Note: the PDK is modified. The flow below ran on ASAP7 with modified .lib files, in which the cells' delays, pin capacitances and power were randomly rescaled. The results are therefore not those of the original ASAP7. The other PDK files (.lef, .gds, wire RC) are unchanged.

===== src/rtl/tune_pkg.sv =====
// Shared types and constants for the tune sequencer: FSM states, song ROM word
// layout and the note divider table used when building song ROMs.
package tune_pkg;

    typedef enum logic [2:0] {
        S_IDLE,
        S_FETCH,
        S_LOAD,
        S_PLAY,
        S_GAP,
        S_PAUSE
    } state_t;

    localparam int TIMER_W    = 28;
    localparam int TONE_DIV_W = 17;

    // rom_data = {dur[3:0], div[TONE_DIV_W-1:0]}
    localparam int DIV_LSB = 0;
    localparam int DIV_MSB = TONE_DIV_W - 1;
    localparam int DUR_LSB = TONE_DIV_W;
    localparam int DUR_MSB = TONE_DIV_W + 3;

    localparam logic [TONE_DIV_W-1:0] REST_DIV = '0;
    localparam logic [3:0]            END_DUR  = 4'd0;

    // Half-period counts at 50 MHz, E4 up to C6
    localparam logic [TONE_DIV_W-1:0] L_3 = 17'd75843;
    localparam logic [TONE_DIV_W-1:0] L_4 = 17'd71586;
    localparam logic [TONE_DIV_W-1:0] L_5 = 17'd63776;
    localparam logic [TONE_DIV_W-1:0] L_6 = 17'd56818;
    localparam logic [TONE_DIV_W-1:0] L_7 = 17'd50619;
    localparam logic [TONE_DIV_W-1:0] M_1 = 17'd47778;
    localparam logic [TONE_DIV_W-1:0] M_2 = 17'd42566;
    localparam logic [TONE_DIV_W-1:0] M_3 = 17'd37922;
    localparam logic [TONE_DIV_W-1:0] M_4 = 17'd35793;
    localparam logic [TONE_DIV_W-1:0] M_5 = 17'd31888;
    localparam logic [TONE_DIV_W-1:0] M_6 = 17'd28409;
    localparam logic [TONE_DIV_W-1:0] M_7 = 17'd25310;
    localparam logic [TONE_DIV_W-1:0] H_1 = 17'd23889;

endpackage


===== src/rtl/beat_timer.sv =====
// Down-counter shared by the PLAY and GAP phases. The expire pulse is
// registered one count early so it is high during the final counted cycle.
module beat_timer
    import tune_pkg::*;
#(
    parameter int W = TIMER_W
) (
    input  logic         clk,
    input  logic         rst_n,
    input  logic         load,
    input  logic [W-1:0] load_val,
    input  logic         hold,
    output logic         expire
);

    logic [W-1:0] cnt;

    always_ff @(posedge clk or negedge rst_n) begin
        if (!rst_n) begin
            cnt    <= '0;
            expire <= 1'b0;
        end else if (load) begin
            cnt    <= load_val;
            expire <= (load_val == W'(1));
        end else if (!hold) begin
            if (cnt != '0)
                cnt <= cnt - 1'b1;
            expire <= (cnt == W'(2));
        end
    end

endmodule


===== src/rtl/tune_sequencer.sv =====
// Song ROM sequencer: walks the ROM note by note, drives the tone generator
// divider/enable and times each note in beats with a trailing silent gap.
module tune_sequencer
    import tune_pkg::*;
#(
    parameter int BEAT_CYCLES = 12_000_000,
    parameter int GAP_CYCLES  = 500_000,
    parameter int ADDR_W      = 6,
    parameter int DIV_W       = TONE_DIV_W
) (
    input  logic              clk,
    input  logic              rst_n,
    input  logic              start,
    input  logic              pause,
    input  logic              stop,
    input  logic              loop_en,
    output logic [ADDR_W-1:0] rom_addr,
    input  logic [DIV_W+3:0]  rom_data,
    output logic [DIV_W-1:0]  tone_div,
    output logic              tone_en,
    output logic              busy,
    output logic              done
);

    localparam logic [TIMER_W-1:0] GAP_LEN = TIMER_W'(GAP_CYCLES);

    state_t state, state_nxt, saved, saved_nxt;
    logic   pend, pend_nxt, end_song;
    logic   [ADDR_W-1:0]  addr_nxt;
    logic   [DIV_W-1:0]   div_nxt;
    logic   tone_en_nxt, done_nxt;
    logic   tmr_load, tmr_expire;
    logic   [TIMER_W-1:0] tmr_val, play_len;
    logic   [3:0]         rom_dur;
    logic   [DIV_W-1:0]   rom_div;

    assign rom_dur  = rom_data[DUR_MSB:DUR_LSB];
    assign rom_div  = rom_data[DIV_MSB:DIV_LSB];
    // 28-bit product: 15 beats of 12e6 cycles still fits
    assign play_len = TIMER_W'(rom_dur) * TIMER_W'(BEAT_CYCLES) - GAP_LEN;

    beat_timer #(.W(TIMER_W)) u_timer (
        .clk      (clk),
        .rst_n    (rst_n),
        .load     (tmr_load),
        .load_val (tmr_val),
        .hold     (state == S_PAUSE),
        .expire   (tmr_expire)
    );

    always_ff @(posedge clk or negedge rst_n) begin
        if (!rst_n) begin
            state    <= S_IDLE;
            saved    <= S_PLAY;
            pend     <= 1'b0;
            rom_addr <= '0;
            tone_div <= '0;
            tone_en  <= 1'b0;
            busy     <= 1'b0;
            done     <= 1'b0;
        end else begin
            state    <= state_nxt;
            saved    <= saved_nxt;
            pend     <= pend_nxt;
            rom_addr <= addr_nxt;
            tone_div <= div_nxt;
            tone_en  <= tone_en_nxt;
            busy     <= (state_nxt != S_IDLE);
            done     <= done_nxt;
        end
    end

    always_comb begin
        state_nxt = state;
        saved_nxt = saved;
        pend_nxt  = pend;
        end_song  = 1'b0;
        if (stop) begin
            state_nxt = S_IDLE;
            pend_nxt  = 1'b0;
        end else begin
            case (state)
                S_IDLE:  if (start) state_nxt = S_FETCH;
                S_FETCH: begin
                    state_nxt = S_LOAD;
                    if (pause) pend_nxt = 1'b1;
                end
                S_LOAD: begin
                    if (rom_dur == END_DUR) begin
                        end_song  = 1'b1;
                        state_nxt = loop_en ? S_FETCH : S_IDLE;
                        pend_nxt  = loop_en & (pend | pause);
                    end else if (pend || pause) begin
                        state_nxt = S_PAUSE;
                        saved_nxt = S_PLAY;
                        pend_nxt  = 1'b0;
                    end else begin
                        state_nxt = S_PLAY;
                    end
                end
                S_PLAY: begin
                    if (tmr_expire) begin
                        state_nxt = S_GAP;
                    end else if (pause) begin
                        state_nxt = S_PAUSE;
                        saved_nxt = S_PLAY;
                    end
                end
                S_GAP: begin
                    if (tmr_expire) begin
                        if (&rom_addr) begin
                            end_song  = 1'b1;
                            state_nxt = loop_en ? S_FETCH : S_IDLE;
                        end else begin
                            state_nxt = S_FETCH;
                        end
                    end else if (pause) begin
                        state_nxt = S_PAUSE;
                        saved_nxt = S_GAP;
                    end
                end
                S_PAUSE: if (pause) state_nxt = saved;
                default: state_nxt = S_IDLE;
            endcase
        end
    end

    always_comb begin
        addr_nxt = rom_addr;
        div_nxt  = tone_div;
        tmr_load = 1'b0;
        tmr_val  = play_len;
        if (state == S_LOAD && !end_song && !stop) begin
            div_nxt  = rom_div;
            tmr_load = 1'b1;
        end
        if (state == S_PLAY && state_nxt == S_GAP) begin
            tmr_load = 1'b1;
            tmr_val  = GAP_LEN;
        end
        if (state_nxt == S_IDLE || end_song || state == S_IDLE)
            addr_nxt = '0;
        else if (state == S_GAP && state_nxt == S_FETCH)
            addr_nxt = rom_addr + 1'b1;
        tone_en_nxt = (state_nxt == S_PLAY) && (div_nxt != REST_DIV);
        done_nxt    = end_song && !loop_en;
    end

endmodule


===== config.mk =====
export PLATFORM = asap7
export DESIGN_NAME = tune_sequencer
export DESIGN_NICKNAME = d
export VERILOG_FILES = /design/src/rtl/tune_pkg.sv /design/src/rtl/beat_timer.sv /design/src/rtl/tune_sequencer.sv
export SDC_FILE = /design/constraint.sdc
export NUM_CORES = 1
export LEC_CHECK = 0
export BC_NLDM_LIB_FILES = /design/modified/asap7sc7p5t_AO_RVT_FF_nldm_211120.lib /design/modified/asap7sc7p5t_INVBUF_RVT_FF_nldm_220122.lib /design/modified/asap7sc7p5t_OA_RVT_FF_nldm_211120.lib /design/modified/asap7sc7p5t_SIMPLE_RVT_FF_nldm_211120.lib /design/modified/asap7sc7p5t_SEQ_RVT_FF_nldm_220123.lib
export BUFFER_PORTS_ARGS = -buffer_cell BUFx2_ASAP7_75t_R
export CAP_MARGIN = 10
export CORE_MARGIN = 0.5
export CORE_UTILIZATION = 35
export CORNER = BC
export DETAILED_ROUTE_END_ITERATION = 12
export GPL_TIMING_DRIVEN = 0
export PLACE_DENSITY = 0.58
export SETUP_SLACK_MARGIN = 10.0
export SYNTH_ARGS = -nofsm -noshare
export SYNTH_HDL_FRONTEND = slang
export SYNTH_SLANG_ARGS = --single-unit

===== constraint.sdc =====
# times in ps, capacitances in fF
create_clock -name clk -period 395 [get_ports clk]
set_input_delay 39.5 -clock clk [delete_from_list [all_inputs] [get_ports clk]]
set_output_delay 39.5 -clock clk [all_outputs]
set_load 5 [all_outputs]

===== asap7_excerpts/config.mk =====
# Excerpt of asap7/config.mk
# A value set with ?= is a default, which the design's own settings replace.
export DONT_USE_CELLS          = *x1p*_ASAP7* *xp*_ASAP7*
export DONT_USE_CELLS          += SDF* ICG*
export MIN_ROUTING_LAYER       ?= M2
export MIN_CLK_ROUTING_LAYER   ?= M4
export MAX_ROUTING_LAYER       ?= M7

===== asap7_excerpts/tech.lef =====
# Excerpt of asap7/lef/asap7_tech_1x_201209.lef
LAYER M1
  TYPE ROUTING ;
  DIRECTION VERTICAL ;
  PITCH 0.036 ;
  WIDTH 0.018 ;
END M1
LAYER M2
  TYPE ROUTING ;
  DIRECTION HORIZONTAL ;
  WIDTH 0.018 ;
  PITCH 0.045 0.036 ;
END M2
LAYER M3
  TYPE ROUTING ;
  DIRECTION VERTICAL ;
  PITCH 0.036 ;
  WIDTH 0.018 ;
END M3
LAYER M4
  TYPE ROUTING ;
  DIRECTION HORIZONTAL ;
  PITCH 0.048 ;
  WIDTH 0.024 ;
END M4
LAYER M5
  TYPE ROUTING ;
  DIRECTION VERTICAL ;
  PITCH 0.048 ;
  WIDTH 0.024 ;
END M5
LAYER M6
  TYPE ROUTING ;
  DIRECTION HORIZONTAL ;
  PITCH 0.064 ;
  WIDTH 0.032 ;
END M6
LAYER M7
  TYPE ROUTING ;
  DIRECTION VERTICAL ;
  PITCH 0.064 ;
  WIDTH 0.032 ;
  TYPE ROUTING ;
  DIRECTION VERTICAL ;
END M7
# Excerpt of asap7/lef/asap7sc7p5t_28_R_1x_220121a.lef
SITE asap7sc7p5t
  CLASS CORE ;
  SIZE 0.054 BY 0.270 ;
END asap7sc7p5t

===== asap7_excerpts/setRC.tcl =====
# Excerpt of asap7/setRC.tcl
# kohm/um and fF/um, for estimates until the routed wires are extracted.
set_layer_rc -layer M2 -resistance 4.62311E-02 -capacitance 1.84542E-01
set_layer_rc -layer M3 -resistance 3.63251E-02 -capacitance 1.53955E-01
set_layer_rc -layer M4 -resistance 2.03083E-02 -capacitance 1.89434E-01
set_layer_rc -layer M5 -resistance 1.93005E-02 -capacitance 1.71593E-01
set_layer_rc -layer M6 -resistance 1.18619E-02 -capacitance 1.76146E-01
set_layer_rc -layer M7 -resistance 1.25311E-02 -capacitance 1.47030E-01
set_wire_rc -signal -resistance 3.23151E-02 -capacitance 1.73323E-01
set_wire_rc -clock -resistance 5.13971E-02 -capacitance 1.44549E-01

===== asap7_excerpts/modified/cells.lib =====
/* modified .lib: these are not the original PDK's values */
/* An excerpt, not the whole library; the values are the modified ones that the flow read. It holds,
   for a selection of cell families, the type with the most instances after synthesis of the first
   run. Some cells of the worst setup path after synthesis of the first run are included. Delay
   tables are given for some arcs of that path, cut to the rows and columns near its slews and
   loads. Of an arc's conditions, only those that set its delay on the path are kept. The other
   tables are samples, cut to their first index points. Units and nominal conditions, the same in
   each file, are given once. Other cells, attributes and tables are omitted. */
/* /design/modified/asap7sc7p5t_AO_RVT_FF_nldm_211120.lib (modified) */
library (asap7sc7p5t_AO_RVT_FF_nldm_211120) {
  delay_model : table_lookup;
  capacitive_load_unit (1,ff);
  leakage_power_unit : "1pW";
  time_unit : "1ps";
  voltage_unit : "1V";
  input_threshold_pct_fall : 50;
  input_threshold_pct_rise : 50;
  nom_voltage : 0.77;
  output_threshold_pct_fall : 50;
  output_threshold_pct_rise : 50;
  slew_lower_threshold_pct_fall : 10;
  slew_lower_threshold_pct_rise : 10;
  slew_upper_threshold_pct_fall : 90;
  slew_upper_threshold_pct_rise : 90;
  lu_table_template (delay_template_7x7_x1) {
    variable_1 : input_net_transition;
    variable_2 : total_output_net_capacitance;
  }
  power_lut_template (power_template_7x7_x1) {
    variable_1 : input_transition_time;
    variable_2 : total_output_net_capacitance;
  }
  cell (AO21x1_ASAP7_75t_R) {
    area : 0.08748;
    leakage_power () {
      value : 163.21;
    }
    pin (Y) {
      direction : output;
      function : "(A1 * A2) + (B)";
      timing () {
        related_pin : "A1";
        timing_sense : positive_unate;
        timing_type : combinational;
        cell_fall (delay_template_7x7_x1) {
          index_1 ("20, 40");
          index_2 ("1.44, 2.88, 5.76");
          values ( \
            "17.0777, 20.1896, 25.8758", \
            "20.5692, 23.7704, 29.548" \
          );
        }
      }
      internal_power () {
        related_pin : "B";
        when : "(!A1 * !A2)";
        rise_power (power_template_7x7_x1) {
          index_1 ("5, 10");
          index_2 ("0.72, 1.44, 2.88");
          values ( \
            "0.0697553, 0.0730369, 0.0758828", \
            "0.0664059, 0.0691062, 0.0720518" \
          );
        }
      }
    }
    pin (A1) {
      direction : input;
      capacitance : 0.861811;
      rise_capacitance : 0.861811;
      fall_capacitance : 0.85012;
    }
    pin (A2) {
      direction : input;
      capacitance : 0.8815;
      rise_capacitance : 0.8815;
      fall_capacitance : 0.881261;
    }
    pin (B) {
      direction : input;
      capacitance : 0.881904;
      rise_capacitance : 0.871277;
      fall_capacitance : 0.881904;
    }
  }
}
/* /design/modified/asap7sc7p5t_INVBUF_RVT_FF_nldm_220122.lib (modified) */
library (asap7sc7p5t_INVBUF_RVT_FF_nldm_211120) {
  lu_table_template (delay_template_7x7_x1) {
    variable_1 : input_net_transition;
    variable_2 : total_output_net_capacitance;
  }
  cell (BUFx2_ASAP7_75t_R) {
    area : 0.0729;
    leakage_power () {
      value : 152.213;
    }
    pin (Y) {
      direction : output;
      function : "A";
    }
    pin (A) {
      direction : input;
      capacitance : 0.727073;
      rise_capacitance : 0.727073;
      fall_capacitance : 0.72665;
    }
  }
  cell (BUFx4f_ASAP7_75t_R) {
    area : 0.11664;
    pin (Y) {
      direction : output;
      function : "A";
      timing () {
        related_pin : "A";
        timing_sense : positive_unate;
        timing_type : combinational;
        cell_fall (delay_template_7x7_x1) {
          index_1 ("5, 10");
          index_2 ("5.76, 11.52, 23.04");
          values ( \
            "21.6089, 27.0444, 37.0672", \
            "24.0448, 29.4702, 39.5129" \
          );
        }
      }
    }
    pin (A) {
      direction : input;
      capacitance : 1.37334;
      rise_capacitance : 1.37334;
      fall_capacitance : 1.37263;
    }
  }
  cell (BUFx6f_ASAP7_75t_R) {
    area : 0.1458;
    pin (Y) {
      direction : output;
      function : "A";
      timing () {
        related_pin : "A";
        timing_sense : positive_unate;
        timing_type : combinational;
        cell_fall (delay_template_7x7_x1) {
          index_1 ("5, 10, 20");
          index_2 ("5.76, 11.52, 23.04");
          values ( \
            "19.1419, 23.0885, 30.0897", \
            "21.5771, 25.5528, 32.5398", \
            "26.042, 29.9448, 36.9279" \
          );
        }
      }
    }
    pin (A) {
      direction : input;
      capacitance : 1.67978;
      rise_capacitance : 1.67978;
      fall_capacitance : 1.67532;
    }
  }
  cell (INVx1_ASAP7_75t_R) {
    area : 0.04374;
    leakage_power () {
      value : 33.9208;
    }
    pin (Y) {
      direction : output;
      function : "!A";
      timing () {
        related_pin : "A";
        timing_sense : negative_unate;
        timing_type : combinational;
        cell_rise (delay_template_7x7_x1) {
          index_1 ("5, 10");
          index_2 ("0.72, 1.44");
          values ( \
            "5.50842, 7.60293", \
            "7.07598, 9.38648" \
          );
        }
      }
    }
    pin (A) {
      direction : input;
      capacitance : 0.786273;
      rise_capacitance : 0.78623;
      fall_capacitance : 0.786273;
    }
  }
}
/* /design/modified/asap7sc7p5t_OA_RVT_FF_nldm_211120.lib (modified) */
library (asap7sc7p5t_OA_RVT_FF_nldm_211120) {
  lu_table_template (delay_template_7x7_x1) {
    variable_1 : input_net_transition;
    variable_2 : total_output_net_capacitance;
  }
  power_lut_template (power_template_7x7_x1) {
    variable_1 : input_transition_time;
    variable_2 : total_output_net_capacitance;
  }
  cell (OA211x2_ASAP7_75t_R) {
    area : 0.11664;
    pin (Y) {
      direction : output;
      function : "(A1 * B * C) + (A2 * B * C)";
      timing () {
        related_pin : "B";
        timing_sense : positive_unate;
        timing_type : combinational;
        when : "(A1 * A2 * C)";
        cell_fall (delay_template_7x7_x1) {
          index_1 ("10, 20, 40");
          index_2 ("1.44, 2.88, 5.76");
          values ( \
            "25.5252, 28.2283, 32.5369", \
            "28.4653, 31.1722, 35.4825", \
            "35.0078, 37.6843, 41.9894" \
          );
        }
      }
    }
    pin (A1) {
      direction : input;
      capacitance : 0.611518;
      rise_capacitance : 0.606402;
      fall_capacitance : 0.611518;
    }
    pin (A2) {
      direction : input;
      capacitance : 0.644573;
      rise_capacitance : 0.644176;
      fall_capacitance : 0.644573;
    }
    pin (B) {
      direction : input;
      capacitance : 0.493829;
      rise_capacitance : 0.493829;
      fall_capacitance : 0.486229;
    }
    pin (C) {
      direction : input;
      capacitance : 0.505405;
      rise_capacitance : 0.505405;
      fall_capacitance : 0.49623;
    }
  }
  cell (OA21x2_ASAP7_75t_R) {
    area : 0.10206;
    leakage_power () {
      value : 178.773;
    }
    pin (Y) {
      direction : output;
      function : "(A1 * B) + (A2 * B)";
      internal_power () {
        related_pin : "B";
        when : "(!A1 * A2)";
        rise_power (power_template_7x7_x1) {
          index_1 ("5, 10");
          index_2 ("1.44, 2.88, 5.76");
          values ( \
            "0.185724, 0.194319, 0.203897", \
            "0.180677, 0.188702, 0.198789" \
          );
        }
      }
    }
    pin (A1) {
      direction : input;
      capacitance : 0.698743;
      rise_capacitance : 0.689436;
      fall_capacitance : 0.698743;
    }
    pin (A2) {
      direction : input;
      capacitance : 0.732794;
      rise_capacitance : 0.732794;
      fall_capacitance : 0.732716;
    }
    pin (B) {
      direction : input;
      capacitance : 0.719043;
      rise_capacitance : 0.719043;
      fall_capacitance : 0.711055;
    }
  }
}
/* /design/modified/asap7sc7p5t_SIMPLE_RVT_FF_nldm_211120.lib (modified) */
library (asap7sc7p5t_SIMPLE_RVT_FF_nldm_250407) {
  lu_table_template (delay_template_7x7) {
    variable_1 : input_net_transition;
    variable_2 : total_output_net_capacitance;
  }
  cell (AND2x2_ASAP7_75t_R) {
    area : 0.08748;
    cell_leakage_power : 138.912;
    leakage_power () {
      value : 138.912;
    }
    pin (Y) {
      direction : output;
      function : "(A * B)";
    }
    pin (A) {
      direction : input;
      capacitance : 0.588148;
      rise_capacitance : 0.588148;
      fall_capacitance : 0.576405;
    }
    pin (B) {
      direction : input;
      capacitance : 0.600091;
      rise_capacitance : 0.599185;
      fall_capacitance : 0.600091;
    }
  }
  cell (AND3x2_ASAP7_75t_R) {
    area : 0.10206;
    pin (Y) {
      direction : output;
      function : "(A * B * C)";
      timing () {
        related_pin : "C";
        timing_sense : positive_unate;
        timing_type : combinational;
        cell_fall (delay_template_7x7) {
          index_1 ("10, 20, 40, 80");
          index_2 ("1.44, 2.88, 5.76");
          values ( \
            "16.4819, 18.858, 22.9827", \
            "20.0315, 22.4106, 26.5509", \
            "25.2872, 27.7923, 32.0222", \
            "32.4544, 35.1631, 39.5425" \
          );
        }
      }
    }
    pin (A) {
      direction : input;
      capacitance : 0.680291;
      rise_capacitance : 0.679396;
      fall_capacitance : 0.680291;
    }
    pin (B) {
      direction : input;
      capacitance : 0.636828;
      rise_capacitance : 0.636828;
      fall_capacitance : 0.625404;
    }
    pin (C) {
      direction : input;
      capacitance : 0.671339;
      rise_capacitance : 0.671339;
      fall_capacitance : 0.659023;
    }
  }
  cell (NAND2x1_ASAP7_75t_R) {
    area : 0.08748;
    cell_leakage_power : 78.1344;
    leakage_power () {
      value : 78.1344;
    }
    pin (Y) {
      direction : output;
      function : "(!A) + (!B)";
      timing () {
        related_pin : "A";
        timing_sense : negative_unate;
        timing_type : combinational;
        cell_rise (delay_template_7x7) {
          index_1 ("5, 10");
          index_2 ("0.72, 1.44, 2.88");
          values ( \
            "7.98759, 10.0499, 14.0588", \
            "9.6758, 11.7504, 15.7866" \
          );
        }
      }
    }
    pin (A) {
      direction : input;
      capacitance : 1.03582;
      rise_capacitance : 1.03582;
      fall_capacitance : 1.0035;
    }
    pin (B) {
      direction : input;
      capacitance : 1.03733;
      rise_capacitance : 1.03578;
      fall_capacitance : 1.03733;
    }
  }
  cell (NOR2x1_ASAP7_75t_R) {
    area : 0.08748;
    cell_leakage_power : 48.6253;
    leakage_power () {
      value : 48.6253;
    }
    pin (Y) {
      direction : output;
      function : "(!A * !B)";
      timing () {
        related_pin : "A";
        timing_sense : negative_unate;
        timing_type : combinational;
        cell_rise (delay_template_7x7) {
          index_1 ("5, 10");
          index_2 ("0.72, 1.44, 2.88");
          values ( \
            "9.95342, 12.7246, 18.1447", \
            "11.7413, 14.6009, 20.0481" \
          );
        }
      }
    }
    pin (A) {
      direction : input;
      capacitance : 1.43806;
      rise_capacitance : 1.38963;
      fall_capacitance : 1.43806;
    }
    pin (B) {
      direction : input;
      capacitance : 1.45753;
      rise_capacitance : 1.45753;
      fall_capacitance : 1.45494;
    }
  }
  cell (OR2x2_ASAP7_75t_R) {
    area : 0.08748;
    cell_leakage_power : 127.091;
    leakage_power () {
      value : 127.091;
    }
    pin (Y) {
      direction : output;
      function : "(A) + (B)";
    }
    pin (A) {
      direction : input;
      capacitance : 0.740614;
      rise_capacitance : 0.724349;
      fall_capacitance : 0.740614;
    }
    pin (B) {
      direction : input;
      capacitance : 0.737934;
      rise_capacitance : 0.737934;
      fall_capacitance : 0.737198;
    }
  }
  cell (OR4x2_ASAP7_75t_R) {
    area : 0.11664;
    pin (Y) {
      direction : output;
      function : "(A) + (B) + (C) + (D)";
      timing () {
        related_pin : "B";
        timing_sense : positive_unate;
        timing_type : combinational;
        cell_fall (delay_template_7x7) {
          index_1 ("10, 20, 40");
          index_2 ("2.88, 5.76, 11.52");
          values ( \
            "51.1543, 59.0239, 71.9097", \
            "54.3203, 62.1876, 75.0797", \
            "60.9894, 68.8367, 81.7807" \
          );
        }
      }
    }
    pin (A) {
      direction : input;
      capacitance : 0.847469;
      rise_capacitance : 0.847469;
      fall_capacitance : 0.845988;
    }
    pin (B) {
      direction : input;
      capacitance : 0.792021;
      rise_capacitance : 0.776932;
      fall_capacitance : 0.792021;
    }
    pin (C) {
      direction : input;
      capacitance : 0.789071;
      rise_capacitance : 0.773338;
      fall_capacitance : 0.789071;
    }
    pin (D) {
      direction : input;
      capacitance : 0.812332;
      rise_capacitance : 0.794657;
      fall_capacitance : 0.812332;
    }
  }
  cell (TIEHIx1_ASAP7_75t_R) {
    area : 0.04374;
    cell_leakage_power : 1.09835;
    leakage_power () {
      value : 1.09835;
    }
    pin (H) {
      direction : output;
      function : "1";
    }
  }
  cell (XNOR2x2_ASAP7_75t_R) {
    area : 0.16038;
    cell_leakage_power : 240.809;
    leakage_power () {
      value : 240.809;
    }
    pin (Y) {
      direction : output;
      function : "(A * B) + (!A * !B)";
      timing () {
        related_pin : "A";
        timing_sense : non_unate;
        timing_type : combinational;
        cell_rise (delay_template_7x7) {
          index_1 ("5, 10, 20");
          index_2 ("1.44, 2.88");
          values ( \
            "24.8824, 27.6032", \
            "26.2688, 28.9962", \
            "28.6955, 31.4194" \
          );
        }
      }
    }
    pin (A) {
      direction : input;
      capacitance : 1.43938;
      rise_capacitance : 1.43085;
      fall_capacitance : 1.43938;
    }
    pin (B) {
      direction : input;
      capacitance : 1.34907;
      rise_capacitance : 1.34907;
      fall_capacitance : 1.22123;
    }
  }
}
/* /design/modified/asap7sc7p5t_SEQ_RVT_FF_nldm_220123.lib (modified) */
library (asap7sc7p5t_SEQ_RVT_FF_nldm_220123) {
  lu_table_template (delay_template_7x7) {
    variable_1 : input_net_transition;
    variable_2 : total_output_net_capacitance;
  }
  power_lut_template (passive_power_template_7x1) {
    variable_1 : input_transition_time;
  }
  cell (DFFASRHQNx1_ASAP7_75t_R) {
    area : 0.37908;
    leakage_power () {
      value : 381.342;
    }
    pin (QN) {
      direction : output;
      function : "IQN";
      timing () {
        related_pin : "CLK";
        timing_sense : non_unate;
        timing_type : rising_edge;
        cell_rise (delay_template_7x7) {
          index_1 ("5, 10, 20");
          index_2 ("0.72, 1.44, 2.88");
          values ( \
            "31.7718, 34.8092, 39.8226", \
            "33.0747, 36.1209, 41.1367", \
            "35.4034, 38.4499, 43.4653" \
          );
        }
      }
    }
    pin (CLK) {
      direction : input;
      capacitance : 0.669192;
      rise_capacitance : 0.669192;
      fall_capacitance : 0.668934;
      internal_power () {
        when : "(!D * !RESETN * !SETN * !QN)";
        rise_power (passive_power_template_7x1) {
          index_1 ("5, 10");
          values ( \
            "0.210735, 0.207686" \
          );
        }
      }
    }
    pin (D) {
      direction : input;
      capacitance : 0.829161;
      rise_capacitance : 0.829161;
      fall_capacitance : 0.82528;
    }
    pin (RESETN) {
      direction : input;
      capacitance : 1.06787;
      rise_capacitance : 1.06787;
      fall_capacitance : 1.0644;
    }
    pin (SETN) {
      direction : input;
      capacitance : 1.54873;
      rise_capacitance : 1.54561;
      fall_capacitance : 1.54873;
    }
    ff (IQN,IQNN) {
      clear : "!SETN";
      clocked_on : "CLK";
      next_state : "!D";
      preset : "!RESETN";
    }
  }
}

# results with the modified .lib
Word level (Yosys, flattened, before mapping)
Cells that the tools add are included.
Word-level totals
  flip-flop bits (word level): 62
  input port bits: 27
  output and inout bits: 26
  logic and storage cells: 101
Operators by class
  add/sub/neg operators: 3
  $mul: 1
  equality and inequality tests: 19
  multiplexer cells: 39
  bitwise operators: 3
  reductions and logical operators: 26
Operators with widths (count)
  two-way mux 28 bit: 4
  two-way mux 3 bit: 14
  equality test 28 x 1 -> 1 bit (second input constant): 1
  equality test 28 x 2 -> 1 bit (second input constant): 1
  nonzero test 28 bit: 1
  subtractor 28 x 1 -> 28 bit (second input constant): 1
  subtractor 28 x 19 -> 28 bit (second input constant): 1
  multiplier 4 x 16 -> 20 bit (second input constant): 1
  case mux 3 bit (6 select lines): 1
  two-way mux 17 bit: 1
  nonzero test 17 bit: 1
  two-way mux 1 bit: 14
  != test 2 bit (second input constant): 7
  two-way mux 6 bit: 2
  equality test 3 x 2 -> 1 bit (second input constant): 3
  equality test 3 bit (second input constant): 3
  case mux 3 bit (3 select lines): 1
  nonzero test 3 bit: 3
  AND reduction 8 bit: 1
  adder 6 x 1 -> 6 bit (second input constant): 1
  equality test 3 x 1 -> 1 bit (second input constant): 2
  logical AND 1 bit: 6
  zero test 3 bit: 2
  AND reduction 6 bit: 1
  other kinds (12): 18

Depth between registers and ports, before layout
Gate-level depths: netlist of the first run.
  depth in word-level cells: 12
  mapped depth: 9
  gate-level depth less buffers: 6

Modules after synthesis
A second synthesis of the first run with hierarchy kept.
Unflattened totals
  cells, all modules: 528
  area total of the unflattened synthesis: 68.351 sq um
By module, submodules not included
  tune_sequencer: instances 1, cells an instance 292, area each 36.523 sq um, sequential area each 12.131 sq um
  beat_timer: instances 1, cells an instance 236, area each 31.828 sq um, sequential area each 10.993 sq um

Worst setup path after synthesis of the first run
No wires, ideal clock.
  kind: input port to flip-flop
  start: in rom_data[19]
  end: reg rom_addr[1]
  setup time: 5.1 ps
  data arrival time: 282.7 ps
  setup slack: 107.2 ps
  cell stages on the path: 8
  path buffers: 2
  cells stage by stage: BUFx4f -> OR4x2 -> AND3x2 -> BUFx6f -> OR2x2 -> OR4x2 -> AO21x1 -> OA211x2
Between the ends
  word-level cells in the longest chain between the ends: 8
  elaborated cells on any way between the ends: 14
Ends and longest elaborated chain
  from (decl): RTL line tune_sequencer.sv:18  | input logic [DIV_W+3:0] rom_data,
  zero test 4 bit (*): RTL line tune_sequencer.sv:89  | if (rom_dur == END_DUR) begin
  two-way mux 3 bit: RTL line tune_sequencer.sv:89
  case mux 3 bit (6 select lines): RTL line tune_sequencer.sv:82  | case (state)
  two-way mux 3 bit: RTL line tune_sequencer.sv:78  | if (stop) begin
  zero test 3 bit: RTL line tune_sequencer.sv:141  | if (state_nxt == S_IDLE || end_song || state == S_IDLE)
  logical OR 1 bit (2 in a row): RTL line tune_sequencer.sv:141
  two-way mux 6 bit / nonzero test 2 bit (equally long branches)
  to (signal assigned): RTL line tune_sequencer.sv:65  | rom_addr <= addr_nxt;
  to (decl): RTL line tune_sequencer.sv:17  | output logic [ADDR_W-1:0] rom_addr,
Mark *: on every way between the ends. The rest lies on a longest branch, timed or not.
A chain may end at the register's enable or synchronous reset.

Final worst setup path of the first run
  start: reg state[2]
  end: reg u_timer.cnt[22]
Between the ends
  word-level cells in the longest chain between the ends: 10
  elaborated cells on any way between the ends: 27
Ends and longest elaborated chain
  from (decl): RTL line tune_sequencer.sv:27  | state_t state, state_nxt, saved, saved_nxt;
  from (signal assigned): RTL line tune_sequencer.sv:62  | state <= state_nxt;
  branches (longest 10 deep; another with case mux 3 bit (6 select lines))
  to (signal assigned): RTL line beat_timer.sv:23  | cnt <= load_val;
  to (signal assigned): RTL line beat_timer.sv:27  | cnt <= cnt - 1'b1;
  to (decl): RTL line beat_timer.sv:16  | logic [W-1:0] cnt;
Parallel ways; which one is timed is not known.

Use of the excerpt's cells after synthesis of the first run
Cells by type
  DFFASRHQNx1: count 61, total area 23.124 sq um
  INVx1: count 53, total area 2.318 sq um
  OA21x2: count 36, total area 3.674 sq um
  AO21x1: count 35, total area 3.062 sq um
  AND2x2: count 27, total area 2.362 sq um
  OR2x2: count 23, total area 2.012 sq um
  NAND2x1: count 21, total area 1.837 sq um
  BUFx2: count 20, total area 1.458 sq um
  XNOR2x2: count 14, total area 2.245 sq um
  OA211x2: count 14, total area 1.633 sq um
  NOR2x1: count 12, total area 1.050 sq um
  BUFx6f: count 3, total area 0.437 sq um
  OR4x2: count 2, total area 0.233 sq um
  BUFx4f: count 1, total area 0.117 sq um
  AND3x2: count 1, total area 0.102 sq um
  TIEHIx1: count 1, total area 0.044 sq um
  types not in the excerpt (22): count 151, total area 16.927 sq um
  all cells: count 475, total area 62.636 sq um

Worst setup path after synthesis of the first run, arc by arc
No wires, ideal clock.
Launch
  kind: input port to flip-flop
  arrival at the input port: 39.5 ps
Arcs
  BUFx4f: arc A to Y, edges fall to fall, input slew 0.0 ps, load capacitance 7.15 fF, cell delay 20.5 ps, output arrival 60.0 ps
  OR4x2: arc B to Y, edges fall to fall, input slew 17.5 ps, load capacitance 3.40 fF, cell delay 55.0 ps, output arrival 115.0 ps
  AND3x2: arc C to Y, edges fall to fall, input slew 25.9 ps, load capacitance 1.68 fF, cell delay 22.0 ps, output arrival 136.9 ps
  BUFx6f: arc A to Y, edges fall to fall, input slew 8.5 ps, load capacitance 7.16 fF, cell delay 21.8 ps, output arrival 158.8 ps
  OR2x2: arc A to Y, edges fall to fall, input slew 13.7 ps, load capacitance 0.85 fF, cell delay 26.4 ps, output arrival 185.2 ps
  OR4x2: arc A to Y, edges fall to fall, input slew 9.9 ps, load capacitance 4.33 fF, cell delay 52.3 ps, output arrival 237.4 ps
  AO21x1: arc A1 to Y, edges fall to fall, input slew 29.5 ps, load capacitance 2.17 fF, cell delay 20.3 ps, output arrival 257.8 ps
  OA211x2: arc B to Y, edges fall to fall, input slew 11.8 ps, load capacitance 0.83 fF, cell delay 24.9 ps, output arrival 282.7 ps
At the end point
  data arrival time: 282.7 ps
  required time: 389.9 ps
  setup slack: 107.2 ps

# results with the modified .lib
==> flow_metrics.py, run 1 <==
metrics = {
    "outcome": {
        "status": "finished, final reports clean",
    },
    "yosys": {
        "ys.flop_type": "DFFASRHQNx1",
        "synth.ff_latch_count": 61,
        "synthSimpleGateAreaFrac_pct": 25.9,
        "yosys.area.top_type": "DFFASRHQNx1",
        "synth_cell_type_count": 38,
        "synth_fa_ha_area_share_pct": 0,
        "synth_area_leaders": "DFFASRHQNx1, OA21x2, AO21x1, AND2x2, AND3x1",
        "post-synth-top-count-cell": "DFFASRHQNx1",
        "syn-instance-count": 475,
        "synth_top_area_share_pct": 36.9,
        "syn_area_um2": 62.6,
        "synth_common_cells": "DFFASRHQNx1, INVx1, OA21x2, AO21x1",
        "synth_comb_area_leader": "simple AND/OR/NAND/NOR gates",
        "synthXorXnorAreaFrac_pct": 3.58,
        "ys_seq_area_share_pct": 36.9,
        "yosys_warnings": 1,
        "synth_compound_area_share_pct": 25.8,
        "async_flop_share_pct": 100,
        "synth_area_per_cell_um2": 0.132,
    },
    "sta": {
        "worst_slew_pin_slew_ps": 135,
        "rsz0062_at_grt": "no",
        "finalHoldViolCount": 0,
        "period_share_pct": 82.3,
        "setup_viol": 0,
        "max_slew_margin_pct": 57.9,
        "setup_ws_ps": 69.9,
        "tns_ps": 0,
        "post-route-min-period_ps": 325,
        "slew_violations": 0,
        "fmax_mhz": 3080,
        "finClkSkew_ps": 4.79,
    },
    "cells_and_area": {
        "multi_input_area_um2": 34.6,
        "syn_to_final_growth_pct": 20.2,
        "post-route-util_pct": 42.8,
        "layout-drive-gt1-share_pct": 37.4,
        "fin_area_um2": 75.3,
        "fillers": 933,
        "finalNetCount": 635,
        "diodes": 0,
        "seq_area_um2": 23.1,
    },
    "clocking": {
        "cts_hold_buffers": 5,
        "cts_buffers": 9,
        "cts_tree": "done",
        "htreeDepth": 3,
        "clk_path_buf_depth": 2,
        "clock_latency_ps": 75,
        "cts.sinks": 61,
        "cts_setup_buffers": 0,
        "root_buffer": "BUFx4",
        "cts_resized": 0,
        "path_clk_slew_ps": 28,
    },
    "power": {
        "clkPwrFrac_pct": 19.6,
        "p_sw_share_pct": 52.7,
        "p_int_uw": 474,
        "p_total_uw": 1000,
        "p_seq_share_pct": 32.2,
        "power_frac_comb_pct": 48.2,
        "power.switching_uw": 528,
        "power_density_nw_per_um2": 13300,
        "p_leak_uw": 0.0697,
        "irDropWorstVdd_mv": 2.34,
    },
    "placed_design": {
        "dp_hpwl_mm": 1.07,
        "place.gp.congestion": 0.574,
        "placed_area_um2": 72.1,
        "portBuffers": 49,
        "dp_slack_ps": 80.1,
    },
    "floorplan": {
        "initial_core_util_pct": 35.6,
        "ios": 53,
        "rows": 49,
        "die-area_um2": 207,
        "coreArea_um2": 176,
        "die_h_um": 14.4,
        "fp.dieW_um": 14.4,
    },
    "critical_path": {
        "r2r_setup_slack_ps": 70,
        "crit_required_ps": 457,
        "crit_type": "reg -> reg",
        "worstPathArrival_ps": 387,
        "path_max_fanout": 10,
        "critPathLaunchType": "flip-flop",
        "cp-end-kind": "flip-flop",
    },
    "flow_run": {
        "maxCapViolCount": 0,
    },
    "drt": {
        "vias": 5035,
        "drc_errors": 0,
        "routedWlPerCell_um": 2.05,
        "first_pass_iters": 4,
        "drtAntennaViolNets": 0,
        "drt-total-wl_mm": 1.46,
        "dr.first_iter.drc_count": 162,
        "via_per_inst": 7.08,
    },
    "worst_hold_path": {
        "hold_path.class": "in -> reg",
    },
    "global_route": {
        "overflow": 0,
        "grt_pass1_wl_mm": 2.34,
        "grt_max_degree": 34,
        "grt_pass1_vias": 4790,
        "track_usage_pct": 8.73,
    },
}
[metrics by stage]
step | std cells | hold WS, ps
global placement | 682 | 38.0
floorplan | 535 | 17.3
global route | 711 | 0.0496
finish | 711 | 4.43
detailed placement | 683 | 38.8
CTS | 704 | 0.829
[registers in the layout (all words and copies together) (netlist names)]
name,count
u_timer.expire,1
tone_div,17
state,3
tone_en,1
u_timer.cnt,28
pend,1
saved,2
busy,1
rom_addr,6
done,1
[power groups by stage]
stage | clock (uW) | sequential, uW | combinational (uW)
6_report | 196 | 323 | 483
5_1_grt | 207 | 331 | 503
4_1_cts | 200 | 323 | 481
3_5_place_dp | 0 | 328 | 479
3_3_place_gp | 0 | 327 | 475
2_1_floorplan | 0 | 314 | 402
[layout make-up]
type | instances | share of cell area, %
buffer | 29 | 3.25
clock buffer | 13 | 2.69
clock inverter | 3 | 0.348
inverter | 54 | 3.16
multi-input combinational | 330 | 46.0
sequential | 61 | 30.7
tap | 98 | 3.79
tie | 61 | 3.54
timing repair buffer | 62 | 6.51
[layer usage]
metal	track usage (%)	wire length, um	vias up
M1	-	-	1895
M2	20.7	583	2816
M4	2.47	113	41
M5	1.66	31	0
M6	0	0	0
M3	17.7	731	283
M7	0	0	-
[cells by family (layout without fill, tap and decap cells)]
group | Yosys count | after routing
and+or+nand+nor | 172 | 172
AOI/OAI and AO/OA | 144 | 144
buffers and inverters | 83 | 161
DFF | 61 | 61
xor gates and xnor gates | 14 | 14
other | 1 | 61
[placed cells by master (no fill, tap or decap), types with 3 or more instances in the layout]
master / count
AO22x1: 7
INVx1: 53
AND3x1: 27
BUFx4f: 3
BUFx4: 9
OAI21x1: 12
AOI22x1: 6
AND4x1: 21
BUFx3: 6
BUFx6f: 3
AOI21x1: 18
XNOR2x2: 14
OA21x2: 36
OR2x2: 23
OR3x1: 15
AO32x1: 4
BUFx24: 3
OR5x1: 5
AO21x1: 35
AO221x1: 3
AND2x2: 27
AND5x1: 11
OR4x1: 5
TIEHIx1: 61
BUFx2: 80
OA211x2: 14
DFFASRHQNx1: 61
NOR2x1: 12
OAI22x1: 3
NAND2x1: 21
[final timing paths]
kind	to	start	cells after the start
worst max-delay path	u_timer.cnt[22]	state[2]	9
worst min-delay path	tone_div[6]	rom_data[6]	3
worst max register to register	u_timer.cnt[22]	state[2]	9
worst min register to register	u_timer.cnt[15]	u_timer.cnt[15]	1
max in group asynchronous	tone_div[13]	rst_n	3
min in group asynchronous	busy	rst_n	2
[critical path, cell delays in order, from the launching register on]
cell	delay (ps)
DFFASRHQNx1	38
BUFx3	29
INVx2	18
OR5x1	51
BUFx2	39
AND2x2	29
NAND2x1	22
BUFx3	45
OAI21x1	18
AOI22x1	11
Note: power is estimated with default switching activity, not from simulation.
==> run 2: changes to the inputs <==
Settings changed: PLACE_DENSITY 0.58 to 0.6.
Clock period 395 ps to 278 ps, I/O delays scaled along.
# results with the modified .lib
==> flow_metrics.py, run 2 (same netlist as run 1, synthesis figures left out) <==
metrics = {
    "critical_path": {
        "crit_type": "reg -> reg",
        "path_max_fanout": 10,
        "worstPathArrival_ps": 330,
        "crit_required_ps": 342,
        "r2r_cells": 5,
        "r2r_setup_slack_ps": 12,
        "cp-end-kind": "flip-flop",
        "critPathLaunchType": "flip-flop",
    },
    "cells_and_area": {
        "fin_cells": 738,
        "syn_to_final_growth_pct": 24.5,
        "largest_register_ffs": 28,
        "layout-drive-gt1-share_pct": 41.3,
        "finalNetCount": 662,
        "diodes": 0,
        "seq_area_um2": 23.1,
        "multi_input_area_um2": 35.1,
        "reg_top3": "u_timer.cnt: 28 flops, tone_div: 17 flops, rom_addr: 6 flops",
        "final_cell_mix": "BUFx2, DFFASRHQNx1, TIEHIx1",
        "final_common_cell": "BUFx2",
        "regMostFlops": "u_timer.cnt",
        "fillers": 891,
    },
    "floorplan": {
        "die-area_um2": 207,
        "die_h_um": 14.4,
        "coreArea_um2": 176,
        "rows": 49,
        "initial_core_util_pct": 35.6,
        "ios": 53,
        "fp.dieW_um": 14.4,
    },
    "sta": {
        "finalHoldViolCount": 0,
        "setup_ws_ps": 12.0,
        "max_slew_margin_pct": 57.3,
        "post-route-min-period_ps": 266,
        "slew_violations": 0,
        "period_share_pct": 95.7,
        "fmax_mhz": 3760,
        "setup_viol": 0,
        "rsz0062_at_grt": "yes",
        "finClkSkew_ps": 5.68,
        "worst_slew_pin_slew_ps": 137,
        "holdWs_ps": 1.70,
    },
    "clocking": {
        "path_clk_slew_ps": 29,
        "clock_latency_ps": 76,
        "root_buffer": "BUFx4",
        "htreeDepth": 3,
        "cts.sinks": 61,
        "cts_buffers": 9,
        "cts_tree": "done",
        "clk_path_buf_depth": 2,
    },
    "placed_design": {
        "dp_cells": 683,
        "place.gp.congestion": 0.576,
        "portBuffers": 49,
        "dp_slack_ps": -26.8,
        "dp_hpwl_mm": 1.08,
    },
    "power": {
        "power_density_nw_per_um2": 18400,
        "p_leak_uw": 0.0748,
        "irDropWorstVdd_mv": 4.05,
    },
    "flow_run": {
        "maxCapViolCount": 0,
    },
    "global_route": {
        "grt_max_degree": 32,
        "overflow": 0,
        "grt_pass1_vias": 4837,
        "track_usage_pct": 9.10,
        "grt_pass1_wl_mm": 2.42,
    },
    "drt": {
        "drc_errors": 0,
        "routedWlPerCell_um": 2.07,
        "via_per_inst": 7.12,
        "first_pass_iters": 4,
        "drt-total-wl_mm": 1.52,
        "drtAntennaViolNets": 0,
        "dr.first_iter.drc_count": 127,
        "vias": 5255,
    },
    "worst_hold_path": {
        "hold_path.class": "in -> async",
    },
    "outcome": {
        "status": "finished, final reports clean",
    },
}
-- run 2: changes by cell type in the layout (fill, tap and decap cells not counted), moves of 2 or more --
cell / delta
AND3x1: -2
BUFx3: +18
BUFx6f: +3
BUFx2: +4
AND3x2: +2
INVx4: +3
-- run 2: worst paths after layout --
| kind | start | to |
|---|---|---|
| worst min-delay path | rst_n | state[2] |
| worst max register to register | state[1] | u_timer.cnt[17] |
| worst max-delay path | state[1] | u_timer.cnt[17] |
| min in group clk | rom_data[4] | tone_div[4] |
| worst min register to register | u_timer.cnt[7] | u_timer.cnt[7] |
| max in group asynchronous | rst_n | u_timer.cnt[23] |
-- run 2: power by group --
| group | leakage (uW) | internal [uW] | switching [uW] |
|---|---|---|---|
| clock network | 0.00237 | 81.1 | 172 |
| registers | 0.0141 | 318 | 129 |
| logic | 0.0584 | 266 | 471 |
| total | 0.0748 | 666 | 772 |
-- run 2: critical path, cell delays in order, from the launching register on --
cell and delay, ps:
DFFASRHQNx1 59, BUFx6f 36, OR4x1 51, NOR2x1 59, OR3x1 31, AO21x1 13
-- run 2: cell type report --
| class | instances | area share (%) |
|---|---|---|
| well taps | 98 | 3.66 |
| flip-flops and latches | 61 | 29.7 |
| clock inverters | 6 | 0.636 |
| clock buffers | 10 | 1.74 |
| inverters | 54 | 3.07 |
| plain buffers | 24 | 3.23 |
| repair buffers | 94 | 9.63 |
| multi-input cells | 330 | 45.0 |
| tie cells | 61 | 3.42 |
-- run 2: per-layer routing --
layer	vias to the layer above	track usage, %	wire length (um)
M7	-	0	0
M6	0	0	0
M5	0	2.43	49
M4	58	2.73	135
M3	343	18.5	768
M2	2905	20.7	571
M1	1949	-	-
-- run 2: per-stage QoR --
step | utilization, % | power [uW] | area, um^2 | TNS [ps]
4_1_cts | 44.0 | 1420 | 77.4 | 0
6_report | 44.4 | 1440 | 78.0 | 0
3_5_place_dp | 41.4 | 1150 | 72.7 | -547
5_1_grt | 44.4 | 1490 | 78.0 | 0
3_3_place_gp | 41.1 | 1140 | 72.3 | -563
2_1_floorplan | - | 1020 | 65.8 | 0
-- run 2: repair_timing --
item / CTS / global route
hold buffers: 24 / 0
endpoints found under the hold margin: 51 / 0
pin swaps: 3 / 5
setup endpoints to repair: 39 / 35
gates cloned: 1 / 0
gates resized for setup: 8 / 7
setup buffers: 11 / 8
